--- src/rtl/pe_result_reducer.sv ---
// Sums para_deg unsigned lane products per accepted beat and accumulates beats
// into one dot product per vector. Optional build macro: REDUCER_SATURATE_EN.
module pe_result_reducer #(
   parameter int data_width = 8,
   parameter int para_deg   = 4,
   parameter int acc_width  = 32
) (
   input  logic                               clk,
   input  logic                               reset,
   input  logic [para_deg*2*data_width-1:0]   lanes_in,
   input  logic                               in_valid,
   input  logic                               in_last,
   output logic                               in_ready,
   output logic [acc_width-1:0]               out_data,
   output logic [15:0]                        out_beats,
   output logic                               out_ovf,
   output logic                               out_valid,
   input  logic                               out_ready
);

   localparam int lane_w = 2 * data_width;
   localparam int sum_w  = lane_w + $clog2(para_deg);

   typedef enum logic [1:0] {IDLE, ACCUM, DRAIN, HOLD} state_t;

   state_t               state_r;
   logic                 accept_s;
   logic [sum_w-1:0]     lane_sum_s;
   logic                 s1_valid_r;
   logic                 s1_last_r;
   logic [sum_w-1:0]     s1_sum_r;
   logic [acc_width-1:0] acc_r;
   logic [15:0]          cnt_r;
   logic                 ovf_r;
   logic [acc_width:0]   add_s;
   logic [acc_width-1:0] acc_next_s;
   logic [15:0]          cnt_next_s;
   logic                 ovf_next_s;
   logic [acc_width-1:0] out_data_r;
   logic [15:0]          out_beats_r;
   logic                 out_ovf_r;
   logic                 out_valid_r;

   // A final beat sitting in stage 1 blocks new beats until its result has drained.
   assign in_ready  = ~out_valid_r & ~(s1_valid_r & s1_last_r);
   assign accept_s  = in_valid & in_ready;
   assign out_data  = out_data_r;
   assign out_beats = out_beats_r;
   assign out_ovf   = out_ovf_r;
   assign out_valid = out_valid_r;

   // Adder tree over all lanes, widened so no lane carry is lost.
   always_comb begin
      lane_sum_s = {sum_w{1'b0}};
      for (int i = 0; i < para_deg; i++) begin
         lane_sum_s = lane_sum_s + sum_w'(lanes_in[lane_w*i +: lane_w]);
      end
   end

   // Next accumulator, beat count and sticky overflow for the stage-1 beat.
   always_comb begin
      add_s      = {1'b0, acc_r} + (acc_width+1)'(s1_sum_r);
      ovf_next_s = ovf_r | add_s[acc_width];
`ifdef REDUCER_SATURATE_EN
      if (ovf_next_s) begin
         acc_next_s = {acc_width{1'b1}};
      end else begin
         acc_next_s = add_s[acc_width-1:0];
      end
`else
      acc_next_s = add_s[acc_width-1:0];
`endif
      if (cnt_r == 16'hFFFF) begin
         cnt_next_s = cnt_r;
      end else begin
         cnt_next_s = cnt_r + 16'd1;
      end
   end

   // Stage 1: register the lane sum and last flag of an accepted beat.
   always_ff @(posedge clk) begin
      if (reset) begin
         s1_valid_r <= 1'b0;
         s1_last_r  <= 1'b0;
         s1_sum_r   <= {sum_w{1'b0}};
      end else if (accept_s) begin
         s1_valid_r <= 1'b1;
         s1_last_r  <= in_last;
         s1_sum_r   <= lane_sum_s;
      end else begin
         s1_valid_r <= 1'b0;
         s1_last_r  <= 1'b0;
      end
   end

   // Stage 2 accumulation, result hand-off and vector-level state.
   always_ff @(posedge clk) begin
      if (reset) begin
         state_r     <= IDLE;
         acc_r       <= {acc_width{1'b0}};
         cnt_r       <= 16'd0;
         ovf_r       <= 1'b0;
         out_data_r  <= {acc_width{1'b0}};
         out_beats_r <= 16'd0;
         out_ovf_r   <= 1'b0;
         out_valid_r <= 1'b0;
      end else begin
         if (s1_valid_r && s1_last_r) begin
            out_data_r  <= acc_next_s;
            out_beats_r <= cnt_next_s;
            out_ovf_r   <= ovf_next_s;
            out_valid_r <= 1'b1;
            acc_r       <= {acc_width{1'b0}};
            cnt_r       <= 16'd0;
            ovf_r       <= 1'b0;
         end else if (s1_valid_r) begin
            acc_r <= acc_next_s;
            cnt_r <= cnt_next_s;
            ovf_r <= ovf_next_s;
         end else if (out_valid_r && out_ready) begin
            out_valid_r <= 1'b0;
         end else begin
            out_valid_r <= out_valid_r;
         end

         case (state_r)
            IDLE: begin
               if (accept_s) begin
                  state_r <= in_last ? DRAIN : ACCUM;
               end else begin
                  state_r <= IDLE;
               end
            end
            ACCUM: begin
               if (accept_s && in_last) begin
                  state_r <= DRAIN;
               end else begin
                  state_r <= ACCUM;
               end
            end
            DRAIN: state_r <= HOLD;
            HOLD: begin
               if (out_valid_r && out_ready) begin
                  state_r <= IDLE;
               end else begin
                  state_r <= HOLD;
               end
            end
            default: state_r <= IDLE;
         endcase
      end
   end

endmodule
--- config.mk ---
export PLATFORM = ihp-sg13g2
export DESIGN_NAME = pe_result_reducer
export DESIGN_NICKNAME = d
export VERILOG_FILES = /design/src/rtl/pe_result_reducer.sv
export SDC_FILE = /design/constraint.sdc
export NUM_CORES = 1
export LEC_CHECK = 0
export BUFFER_PORTS_ARGS = -buffer_cell sg13g2_buf_4
export CORE_UTILIZATION = 65
export DETAILED_ROUTE_END_ITERATION = 16
export PLACE_DENSITY_LB_ADDON = 0.3
export SLEW_MARGIN = 5
export SYNTH_ARGS = -nofsm -noshare
export SYNTH_HDL_FRONTEND = slang
export SYNTH_SLANG_ARGS = --single-unit
--- constraint.sdc ---
create_clock -name clk -period 4.8 [get_ports clk]
set_input_delay 0.96 -clock clk [delete_from_list [all_inputs] [get_ports clk]]
set_output_delay 0.96 -clock clk [all_outputs]
set_load 0.05 [all_outputs]
==> results, run 1 <==
- The count of endpoints failing hold in the final timing report is 0.
- Global routing used a little under an eighth of the available tracks across all layers.
- The netlist area before placement is 16000 sq um.
- For this design, the sink count on the clock tree is roughly 120.
- The number of design-rule violations left by the first detailed-router iteration is ~450.
- The sequential cell fraction of total power is a little over two fifths.
- The largest driver fanout on the critical path is 7.
- The initialized floorplan defines about 40 standard-cell rows.
- After technology mapping, the gate count stands at ~1100.
- The final sum of negative setup slack is 0 ps.
- In the final layout, flip-flops and latches occupy between 5000 and 6000 sq um.
- In this run the deepest clock path goes through 3 buffers.
- From left edge to right edge, the die measures 192 um.
- The unique cell type count in the Yosys netlist is 38.
- The Yosys warning count is 1.
- The power per cell area is roughly 170 nW/um^2.
- The number of cells in the design after placement is ~1300.
- The final cycle utilization of the critical path is between 60% and 70%.
- In this run the clock root is driven by a buf_8.
- For this run the aggregate overflow at the end of global routing stands at 0.
- Measured in cells, the most critical reg-to-reg path has a length of 16.
- In the final layout, the multi-input gates occupy 8990 sq um.
- Once the clock tree was built, the resizer swapped 0 gates to a different size.
- The area growth from synthesis to layout is 22.3%.
- The number of inserted diodes is 0.
- The largest individual stage delay along the critical path comes from the cell a221oi_1.
- Once layout is complete, the cells apart from fillers number about 1400.
- The worst hold path class is reg2reg.
- The clock reaches the later pin of the worst-skew pair after about 370 ps.
- The worst hold path was traced through 2 stages.
- The critical path data required time is approximately 5000 ps.
- The minimum clock period after layout is about 3000 ps.
- The kind of launch point of the worst setup path is a primary input.
- After synthesis, the cell types taking the most area are dfrbpq_1, xnor2_1, nor2_1.
- The post-CTS setup buffer count is 0.
- The total internal power is around 2.6 mW.
- A synthesized cell averages 14.1 sq um.
- The congestion estimate from routability-driven global placement came to 0.536.
- The largest stage delay on the critical path is ~310 ps.
- The clock skew after layout is 8.52 ps.
- The area share of the largest cell type after synthesis is 36.5%.
- For this run, the top clock speed supported by timing is between 300 and 400 MHz.
- The HPWL after detailed placement is between 20 and 25 mm.
- The number of detailed-routing iterations run before antenna repair is 5.
- The first global-routing pass estimated about 50 mm of wire.
- The flow ran to the end, but the final reports show violations.
- The checks that failed: max-fanout violations.
- The initial core utilization is between 60% and 70%.
- The power share of the combinational group is between 10% and 20%.
- The final setup violation count is 0.
- The share of total power consumed by net switching is between 20% and 30%.
- After the last flow step, the layout net total stands at around 1400.
- Across the VDD grid, the largest voltage drop is 3.15 mV.
- The well tap count is 0.
- Setup repair after global routing left no endpoint under its margin.
- The die covers around 37000 sq um.
- In the routed design, unresolved DRC markers number 0.
- Summed over all instances, the cell type with the most area after synthesis is dfrbpq_1.
- The count of nets left with antenna violations once routing finished came out at 0.
- The number of hold-repair buffers added at the cts stage is 0.
- The signal on the critical path passes through buf_4 -> o21ai_1 -> a221oi_1 -> xnor2_1 -> or2_2 -> a21oi_2 -> a221oi_1 -> a21o_2 -> and4_1 -> o21ai_1 -> nand4_1 -> nand4_1 -> xnor2_1 -> nand2_1 -> a21oi_2.
- The die outline height is about 190 um.
- The core region is between 20000 and 25000 sq um.
- The clock tree synthesis step divided the H-tree into 5 levels.
- The number of antenna violations at the first check in global routing is 0.
- The number of max-fanout violations in the final report was 1.
- TritonCTS built the clock tree.
- The wire length reported by the detailed router is around 30 mm.
- By startpoint and endpoint, the worst setup path is classified as in2reg.
- For the pin with the worst max-slew slack, the measured transition is 371 ps.
- Of the cells placed in the final design, the portion with a size suffix greater than 1 is roughly 14%.
- For this run, the register share of the synthesized area comes to a little over a third.
- The mean routed wirelength per cell is approximately 22 um.
- The dominant register cell in the synthesized netlist is dfrbpq_1.
- For this design the total switching power over the nets is around 0.74 mW.
- The portion of total power attributed to the clock network is slightly above 40%.
- The worst setup path is captured at a flop.
- In this run, synthesis produced a sequential element count of 119.
- Fill cells in the final layout number 945.
- The vias per cell is around 6.
- At the worst endpoint, the arrival time is 3300 ps.
- The max-cap check violation count is 0.
- The count of vias placed by the detailed router is between 8000 and 9000.
- The CTS clock-pin slew for the worst setup and hold paths is roughly 20 ps.
- The worst pin sits at a relative slew slack of 85.2%.
- The number of global-route vias before repair is around 8000.
- Entering global routing, the biggest net connects 17 pins.
- The number of clock buffers inserted by TritonCTS is 49.
- The number of placed I/O pins is between 100 and 150.
- The total power is 3.38 mW.
- Port buffering added 119 buffers.
- The leakage power of the design is between 400 and 500 nW.
- The number of max-slew violations in the final report is 0.
[cell usage in the layout, fill, tap and decap left out, types with 10 or more instances in the layout]
cell,n
a21o_1,23
a21oi_1,117
a21oi_2,14
a221oi_1,13
a22oi_1,10
and2_1,29
and3_1,10
buf_1,50
buf_16,16
buf_4,119
buf_8,33
dfrbpq_1,119
inv_1,42
nand2_1,115
nand3_1,26
nand4_1,12
nor2_1,149
nor2b_1,10
nor3_1,34
o21ai_1,87
or2_1,17
tiehi,119
xnor2_1,125
xor2_1,44
[per-layer routing]
metal   routed length (um)  global-route usage [%]
Metal5                  46                       0
Metal2               16900                    30.7
Metal4                1380                   0.377
Metal3               11900                    15.6
[state kept, by name, summed over array words and instances, names as in the netlist, 16 cells and up]
| signal | count |
|---|---|
| acc_r | 32 |
| out_data | 32 |
| cnt_r | 16 |
| s1_sum_r | 18 |
| out_beats | 16 |
[Yosys cell counts (2+ instances only)]
cell	count
xnor2_1	125
nand3b_1	6
and3_1	10
a21o_1	23
nor3_1	34
inv_1	33
nand3_1	26
buf_4	6
or2_1	17
o21ai_1	87
nand2b_1	9
nand4_1	12
mux2_1	3
dfrbpq_1	119
nand2_1	115
nor2b_1	10
a21oi_2	14
or2_2	2
nor3_2	4
a21oi_1	117
xor2_1	44
a22oi_1	10
or4_1	2
a221oi_1	13
buf_8	11
and2_2	5
and2_1	29
nor2_1	149
or3_1	2
nor2_2	3
nand2_2	2
and4_1	8
nor4_1	7
buf_2	11
buf_1	63
[cells by family (layout without fill, tap and decap cells)]
family	after synthesis	in the layout	synth area share, %
DFF	119	119	36.5
xor gates and xnor gates	169	169	15.4
and+or+nand+nor	452	452	24.0
AOI/OAI and AO/OA	265	265	16.7
muxes	3	3	0.341
other	1	119	0.0455
buffers and inverters	125	260	7.07
[area by class of cell]
class | instances | share of cell area (%)
Clock buffer | 49 | 7.71
Clock inverter | 9 | 0.251
Inverter | 33 | 0.921
Multi-Input combinational cell | 889 | 46.1
Sequential cell | 119 | 29.9
Tie cell | 119 | 4.43
Timing Repair Buffer | 169 | 10.7
[per-stage QoR]
step / setup WS [ps] / hold slack [ps] / util, % / cell area (sq um)
3_3_place_gp: 1490 / 272 / 74.3 / 18000
5_1_grt: 1510 / 314 / 80.7 / 19500
2_1_floorplan: 1750 / 264 / - / 16800
6_report: 1740 / 284 / 80.7 / 19500
3_5_place_dp: 1380 / 278 / 74.3 / 18000
4_1_cts: 1760 / 284 / 80.7 / 19500
[power by group through the flow]
stage / Sequential [mW] / Combinational (mW) / Clock, mW
floorplan: 1.45 / 0.449 / 0
global placement: 1.46 / 0.520 / 0
detailed placement: 1.46 / 0.535 / 0
CTS: 1.45 / 0.539 / 1.39
global route: 1.46 / 0.607 / 1.44
finish: 1.45 / 0.544 / 1.38
[final timing paths]
kind,from,end,slack [ps]
worst min register to register,cnt_r[3],cnt_r[3],280
worst max register to register,acc_r[1],out_data[31],1770
worst max-delay path,lanes_in[17],s1_sum_r[15],1740
worst min-delay path,cnt_r[3],cnt_r[3],280
[worst max-delay path: cells and delay by family]
| kind | cells | cell delay (ps) |
|---|---|---|
| simple gates | 5 | 720 |
| buf+inv | 1 | 90 |
| xor+xnor | 2 | 310 |
| compound gates | 7 | 1220 |
(Power assumes the default switching activity.)
==> run 2: changes to the inputs <==
--- a/config.mk
+++ b/config.mk
@@ -5,8 +5,9 @@
 export SDC_FILE = /design/constraint.sdc
 export NUM_CORES = 1
 export LEC_CHECK = 0
+export ABC_AREA = 1
 export BUFFER_PORTS_ARGS = -buffer_cell sg13g2_buf_4
-export CORE_UTILIZATION = 65
+export CORE_UTILIZATION = 52
 export DETAILED_ROUTE_END_ITERATION = 16
 export PLACE_DENSITY_LB_ADDON = 0.3
 export SLEW_MARGIN = 5
==> constraint.sdc (replaced) <==
create_clock -name clk -period 2.5 [get_ports clk]
set_input_delay 0.5 -clock clk [delete_from_list [all_inputs] [get_ports clk]]
set_output_delay 0.5 -clock clk [all_outputs]
set_load 0.05 [all_outputs]
==> results, run 2 <==
- The flow ran to the end, but the final reports show violations.
- The checks that failed: max-fanout violations.
- The level count of the clock H-tree is 5.
- The die outline height is approximately 190 um.
- The mean instance size in the synthesized netlist is between 10 and 15 sq um.
- The clock latency on the worst-skew pair is roughly 360 ps.
- The number of placement rows is 41.
- The buffer depth of the longest clock path is 3.
- The source of the worst hold timing path is in_last.
- The root buffer cell chosen for the clock tree is buf_8.
- In this run the remaining antenna-violating nets after routing total 0.
- For the final routed database, the setup TNS stands at 0 ps.
- After floorplanning, the core was sized to cover approximately 25000 sq um.
- Entering global routing, the biggest net connects 17 pins.
- The power per cell area is between 300 and 400 nW/um^2.
- Along the worst path, the maximum fanout reaches 3.
- In the layout the commonest cells are a21oi_1, nand2_1, o21ai_1.
- Global routing finished with a remaining overflow of 0.
- For the pin with the worst max-slew slack, the measured transition is approximately 320 ps.
- After detailed routing, the average wire length per cell comes to 18.6 um.
- The first-pass GRT wire length is approximately 38 mm.
- The setup check on the worst reg-to-reg path leaves a slack of about 86 ps.
- The number of clock buffers added by TritonCTS is 49.
- Clock-pin slew was measured on the worst setup and hold paths at 20 ps.
- The well tap count is 0.
- The count of endpoints failing hold in the final timing report is 0.
- Summing every instance area after synthesis gives 13100 sq um.
- The floorplan step set the die width to a little under 200 um.
- The die footprint is about 38000 sq um.
- The number of cells on the worst reg-to-reg path is 27.
- Clock tree synthesis found a total of about 120 sinks.
- The total power is ~6.4 mW.
- For this design the static power due to leakage is around 550 nW.
- The wire-length estimate of the detail-placed layout is between 15 and 20 mm.
- The post-route DRC violation count is 0.
- VDD sags by at most about 4.0 mV.
- The worst max-slew margin expressed relative to the limit is between 80% and 90%.
- By count the netlist is led by a21oi_1, nand2_1, o21ai_1, dfrbpq_1, inv_1.
- In this run the critical register-to-register path is captured at acc_r[11].
- The number of global-route vias before repair is ~6600.
- The top cell type by area accounts for roughly 44% of the synthesized area.
- The worst setup path is of the reg2reg kind.
- The repair_antennas step left the layout with diodes totalling 0.
- The most frequent standard cell in the layout excluding fill and tap cells is a21oi_1.
- The synthesis-to-finish area growth is 36.7%.
- The number of design-rule violations left by the first detailed-router iteration is 270.
- The count of vias placed by the detailed router is about 6700.
- After synthesis, the netlist uses 28 different library cells.
- The largest single stage delay on the critical path is around 190 ps.
- The library cell occupying the most area in the post-synthesis netlist is dfrbpq_1.
- For this design, the slowest cell found on the critical path is dfrbpq_2.
- The fmax is ~410 MHz.
- Setup repair after global routing could not meet its margin everywhere.
- Max-cap violations in this run came to 0.
- Dividing the detail-routed via count by the number of cells gives 5.10.
- The minimum clock period after layout is roughly 2400 ps.
- The worst register-to-register path begins at s1_sum_r[0].
- The clock arrives with roughly 4.9 ps of skew.
- Among all flip-flop cells after synthesis, the most frequent one is dfrbpq_1.
- Across every metal layer, demand over resource in global routing totals between 8 and 9%.
- The number of hold-repair buffers added at the cts stage is 0.
- The wire length reported by the detailed router is approximately 24 mm.
- The number of placed I/O pins is 120.
- For this configuration, the core starts out at a cell density of 53.5%.
- The TritonCTS clock tree is done.
- The final-layout fill cell count is about 1100.
- The share of synthesized area occupied by flip-flops and latches is ~44%.
- The count of input and output buffers is roughly 120.
- The number of antenna violations at the first check in global routing came to 0.
- After synthesis, the cell types taking the most area are dfrbpq_1, a21oi_1, o21ai_1.
- At the end of the flow the core is filled with cells to about three quarters.
- The most instantiated library cell after synthesis is a21oi_1.
- In the synthesized netlist, the number of instances is around 940.
- The congestion estimate from routability-driven global placement came to between 0.5 and 0.6.
- For this run, the number of Yosys warnings is 1.
- Setup violations remaining at the end of the flow were counted as 0.
- The kind of launch point of the worst setup path is a flop.
- The worst setup path is captured at a flop.
- The number of max-fanout violations in the final report came to 1.
- The worst hold path class is in2reg.
- The number of max-slew violations in the final report is 0.
- The path with the worst hold slack has its endpoint at s1_last_r.
- The post-route netlist has between 10% and 20% of its cells at a drive strength greater than 1.
- The worst path uses between 90 and 100% of the clock period.
- The most used cell along the critical path is buf_1.
- The arrival time at the worst endpoint is 2650 ps.
- The critical path data required time is 2740 ps.
- The post-layout net count is between 1000 and 1500.
- Along the worst hold path, the cell count comes to 2.
- The number of synthesized register bits is between 100 and 150.
- The number of detailed-routing iterations run before antenna repair is 4.
==> run 2: stage by stage <==
| stage | cells | hold WS, ps | worst slack, ps | area (sq um) |
|---|---|---|---|---|
| 2_1_floorplan | 1057 | 292 | 139 | 14000 |
| 3_3_place_gp | 1208 | 307 | 10.6 | 15900 |
| 3_5_place_dp | 1208 | 303 | -71.9 | 15900 |
| 4_1_cts | 1274 | 279 | 28.7 | 17600 |
| 5_1_grt | 1312 | 274 | -108 | 18000 |
| 6_report | 1312 | 296 | 85.7 | 18000 |
==> run 2: layer usage <==
| metal | vias to the layer above | GRT usage (%) | routed length (um) |
|---|---|---|---|
| Metal4 | 4 | 0.0474 | 427 |
| Metal3 | 95 | 13.2 | 10200 |
| Metal5 | - | 0 | 8 |
| Metal2 | 2783 | 21.7 | 13800 |
| Metal1 | 3806 | - | - |
==> run 2: logic make-up (layout without fill, tap and decap cells) <==
kind of cell / after synthesis / count (layout) / share of synthesized area, %
simple gates: 298 / 298 / 18.4
buf+inv: 129 / 384 / 6.01
flops: 119 / 119 / 44.4
xor+xnor: 96 / 96 / 10.6
other cells: 1 / 119 / 0.0552
compound gates: 296 / 296 / 20.6
==> run 2: worst max path at each step <==
stage,start,endpoint,slack (ps)
floorplan,lanes_in[16],s1_sum_r[17],140
global placement,lanes_in[3],s1_sum_r[17],10
detailed placement,lanes_in[16],s1_sum_r[17],-70
CTS,cnt_r[0],cnt_r[4],30
global route,s1_sum_r[0],acc_r[11],-110
finish,s1_sum_r[0],acc_r[11],90
==> run 2: worst max-delay path: cells and delay by family (launching register included) <==
kind / cells / cell delay (ps)
xor+xnor: 1 / 140
compound gates: 5 / 570
simple gates: 7 / 440
flops: 1 / 190
buf+inv: 14 / 940
==> run 2: area by class of cell <==
| class | instances | area (sq um) | area share [%] |
|---|---|---|---|
| sequential | 119 | 5840 | 32.5 |
| clock inverter | 9 | 49.0 | 0.273 |
| tie | 119 | 864 | 4.81 |
| multi-input combinational | 690 | 6580 | 36.6 |
| timing repair buffer | 237 | 2620 | 14.6 |
| clock buffer | 49 | 1500 | 8.38 |
| inverter | 89 | 499 | 2.78 |
==> run 2: what timing repair did <==
action | 4_1_cts | 5_1_grt
endpoints found under the hold margin | 0 | 0
gates cloned | 0 | 0
pin swaps | 3 | 14
endpoints found under the setup margin | 4 | 57
resized for setup | 1 | 33
setup buffers | 8 | 39
==> run 2: report_power, final <==
part	switching, mW	total, mW	internal [mW]
clock network	0.724	2.63	1.90
logic	0.547	0.987	0.440
registers	0.0619	2.81	2.75
total	1.33	6.42	5.09
==> run 3: changes to the inputs <==
--- a/config.mk
+++ b/config.mk
@@ -7,7 +7,9 @@
 export LEC_CHECK = 0
 export ABC_AREA = 1
 export BUFFER_PORTS_ARGS = -buffer_cell sg13g2_buf_4
-export CORE_UTILIZATION = 52
+export CELL_PAD_IN_SITES_DETAIL_PLACEMENT = 0
+export CELL_PAD_IN_SITES_GLOBAL_PLACEMENT = 1
+export CORE_UTILIZATION = 41
 export DETAILED_ROUTE_END_ITERATION = 16
 export PLACE_DENSITY_LB_ADDON = 0.3
 export SLEW_MARGIN = 5
==> results, run 3 (synthesis results as in run 2) <==
- The fmax is 427 MHz.
- In the layout the commonest cells are a21oi_1, nand2_1, o21ai_1.
- The repair_antennas step left the layout with diodes totalling 0.
- The endpoint of the worst setup timing path is out_data[25].
- The number of cells in the design after placement is around 1200.
- The worst max-slew margin expressed relative to the limit is between 80 and 90%.
- Entering global routing, the biggest net connects 17 pins.
- The power per cell area is around 360 nW/um^2.
- The category of the critical setup timing path is reg2reg.
- After detailed routing, the number of remaining DRC violations is 0.
- The first global-routing pass estimated about 38 mm of wire.
- Clock-pin slew was measured on the worst setup and hold paths at 20 ps.
- The post-layout instance count excluding filler cells is 1288.
- For this configuration, the core starts out at a cell density of 42.3%.
- The half-perimeter wire length of the detailed placement result is between 15 and 20 mm.
- Routability-driven placement finished with a final weighted congestion of about 0.54.
- The worst setup path is launched from a flop.
- The buffer depth of the longest clock path is 3.
- The die outline height is approximately 210 um.
- The count of nets left with antenna violations once routing finished came out at 0.
- In this run the register-to-register setup slack is about 160 ps.
- The smallest clock period supported by the final layout is computed as 2340 ps.
- For the worst setup path, the data arrival time is around 2600 ps.
- The number of design-rule violations left by the first detailed-router iteration is 199.
- Setup repair after global routing could not meet its margin everywhere.
- The count of endpoints failing hold in the final timing report is 0.
- From left edge to right edge, the die measures 214 um.
- The clock latency on the worst-skew pair is roughly 360 ps.
- The leakage power of the design is between 900 and 1000 nW.
- The mean routed wirelength per cell is between 15 and 20 um.
- The library cell used most frequently in the layout, excluding fill and tap cells, is a21oi_1.
- The worst register-to-register path ends at out_data[25].
- Among the stages of the critical path, the cell type that occurs most often is nand2_2.
- The die footprint is 45800 sq um.
- The final reports fail on max-fanout violations.
- The worst-case hold slack is between 200 and 300 ps.
- The critical path data required time is between 2000 and 3000 ps.
- The number of clock buffers inserted by TritonCTS is between 40 and 50.
- The internal portion of the total power is a little over 5 mW.
- The root buffer selected by CTS is buf_8.
- The synthesis-to-finish area growth is 35.2%.
- During placement, the flow inserted port buffers numbering ~120.
- The core area is ~31000 sq um.
- The max-cap check violation count is 0.
- With fillers left out, the area of the finished cells amounts to between 15000 and 20000 sq um.
- The initialized floorplan defines between 40 and 50 standard-cell rows.
- Walking the worst path, the cells encountered are nor2_2 -> o21ai_1 -> o21ai_1 -> a21o_1 -> nor2_2 -> nor2b_2 -> o21ai_1 -> nand3_1 -> nand2_2 -> nand2_2 -> nand2b_2 -> nand2_2 -> nand2_2 -> nand2_2 -> nand2_2 -> nand3_1 -> nand3_1 -> nand4_1 -> buf_2 -> nor3_2 -> buf_1 -> xnor2_1 -> a21oi_1.
- Of all nets on the critical path, the largest fanout is 4.
- The level count of the clock H-tree is 5.
- The TritonCTS clock tree is done.
- In the routed layout, each cell is associated on average with a via count of 5.08.
- The clock sink total is 119.
- The number of antenna violations at the first check in global routing is 0.
- For this design the total switching power over the nets is 1.33 mW.
- The clock network is responsible for around two fifths of the overall power.
- Net switching is 20.8% of the power.
- The worst hold path belongs to the class in2reg.
- The number of max-slew violations in the final report came to 0.
- The well tap count is 0.
- The slowest cell on the critical path is dfrbpq_2.
- Summing all placed instances gives a cell area of about 16000 sq um.
- For this run, the total global-route usage over all layers was measured as a little under 7%.
- For this run, the slowest stage of the critical path takes ~200 ps.
- Global routing finished with a remaining overflow of 0.
- The clock skew after layout is about 8 ps.
- Cells with a size suffix above 1 make up 16.8% of the layout.
- The transition at the pin with the smallest max-transition slack is roughly 320 ps.
- The number of global-route vias before repair was approximately 6700.
- The post-layout net count is between 1000 and 1500.
- The startpoint of the worst register-to-register path is acc_r[1].
- Combinational logic burns about 15% of the power.
- The final cycle utilization of the critical path is between 90% and 100%.
- The final route contains approximately 6500 vias.
- For this design the top-level I/O count stands at 120.
- The number of max-fanout violations in the final report is 1.
- Tracing the worst setup path back leads to its startpoint at acc_r[1].
- IR analysis of the VDD net gives a maximum drop of 9.31 mV.
- The sequential cell fraction of total power is about 44%.
- The flow ran to the end, but the final reports show violations.
- The final layout contains routed wiring with a total length of between 20 and 25 mm.
- The number of hold-repair buffers added at the cts stage is 0.
- For this run, the detailed router's first-pass iteration total came to 4.
- Measured in cells, the most critical reg-to-reg path has a length of 23.
- The capturing element type of the critical path is a flop.
- Setup violations remaining at the end of the flow were counted as 0.
==> run 3: area by class of cell <==
cell class / instances / area [sq um]
clock buffer: 49 / 1500
clock inverter: 9 / 49.0
fill: 1755 / 13300
inverter: 89 / 497
multi-input combinational: 690 / 6580
sequential: 119 / 5840
tie: 119 / 864
timing repair buffer: 213 / 2440
==> run 3: worst min-delay path by stage <==
stage                      start           end  slack, ps  cells after the start
finish                   in_last     s1_last_r        290                      2
global route             in_last     s1_last_r        260                      2
CTS                      in_last     s1_last_r        280                      2
detailed placement      cnt_r[9]      cnt_r[9]        310                      2
global placement        cnt_r[4]      cnt_r[4]        310                      2
floorplan           s1_sum_r[17]  s1_sum_r[17]        290                      2
==> run 3: metrics by stage <==
| step | setup TNS [ps] | util (%) | setup WS (ps) | power (mW) |
|---|---|---|---|---|
| final | 0 | 57.2 | 156 | 6.42 |
| after global routing | -1220 | 57.2 | -99.4 | 6.71 |
| after CTS | 0 | 56.3 | 4.50 | 6.45 |
| after detailed placement | -76.5 | 51.3 | -39.3 | 3.79 |
| after global placement | 0 | 51.3 | 4.42 | 3.77 |
| after floorplan | 0 | - | 139 | 3.53 |
==> run 3: repair_timing <==
action | in CTS | in global routing
endpoints found under the setup margin | 0 | 53
gates resized for setup | 0 | 33
setup buffers | 0 | 22
==> run 3: metal layers <==
metal,wire (um),vias up,GRT usage (%)
Metal5,0,-,0
Metal4,267,0,0
Metal3,10100,59,11.3
Metal2,13000,2722,16.8
Metal1,-,3759,-
==> run 3: critical path: cells and delay by family, from the launching register on <==
kind	cells	cell delay (ps)
simple gates	15	1110
compound gates	5	580
buf+inv	2	240
flops	1	200
xor+xnor	1	120
==> run 3: power by group through the flow <==
stage               combinational (mW)  sequential, mW  clock (mW)
floorplan                        0.699            2.83           0
global placement                 0.946            2.82           0
detailed placement               0.961            2.83           0
CTS                              0.964            2.81        2.68
global route                      1.10            2.82        2.78
finish                           0.963            2.81        2.65
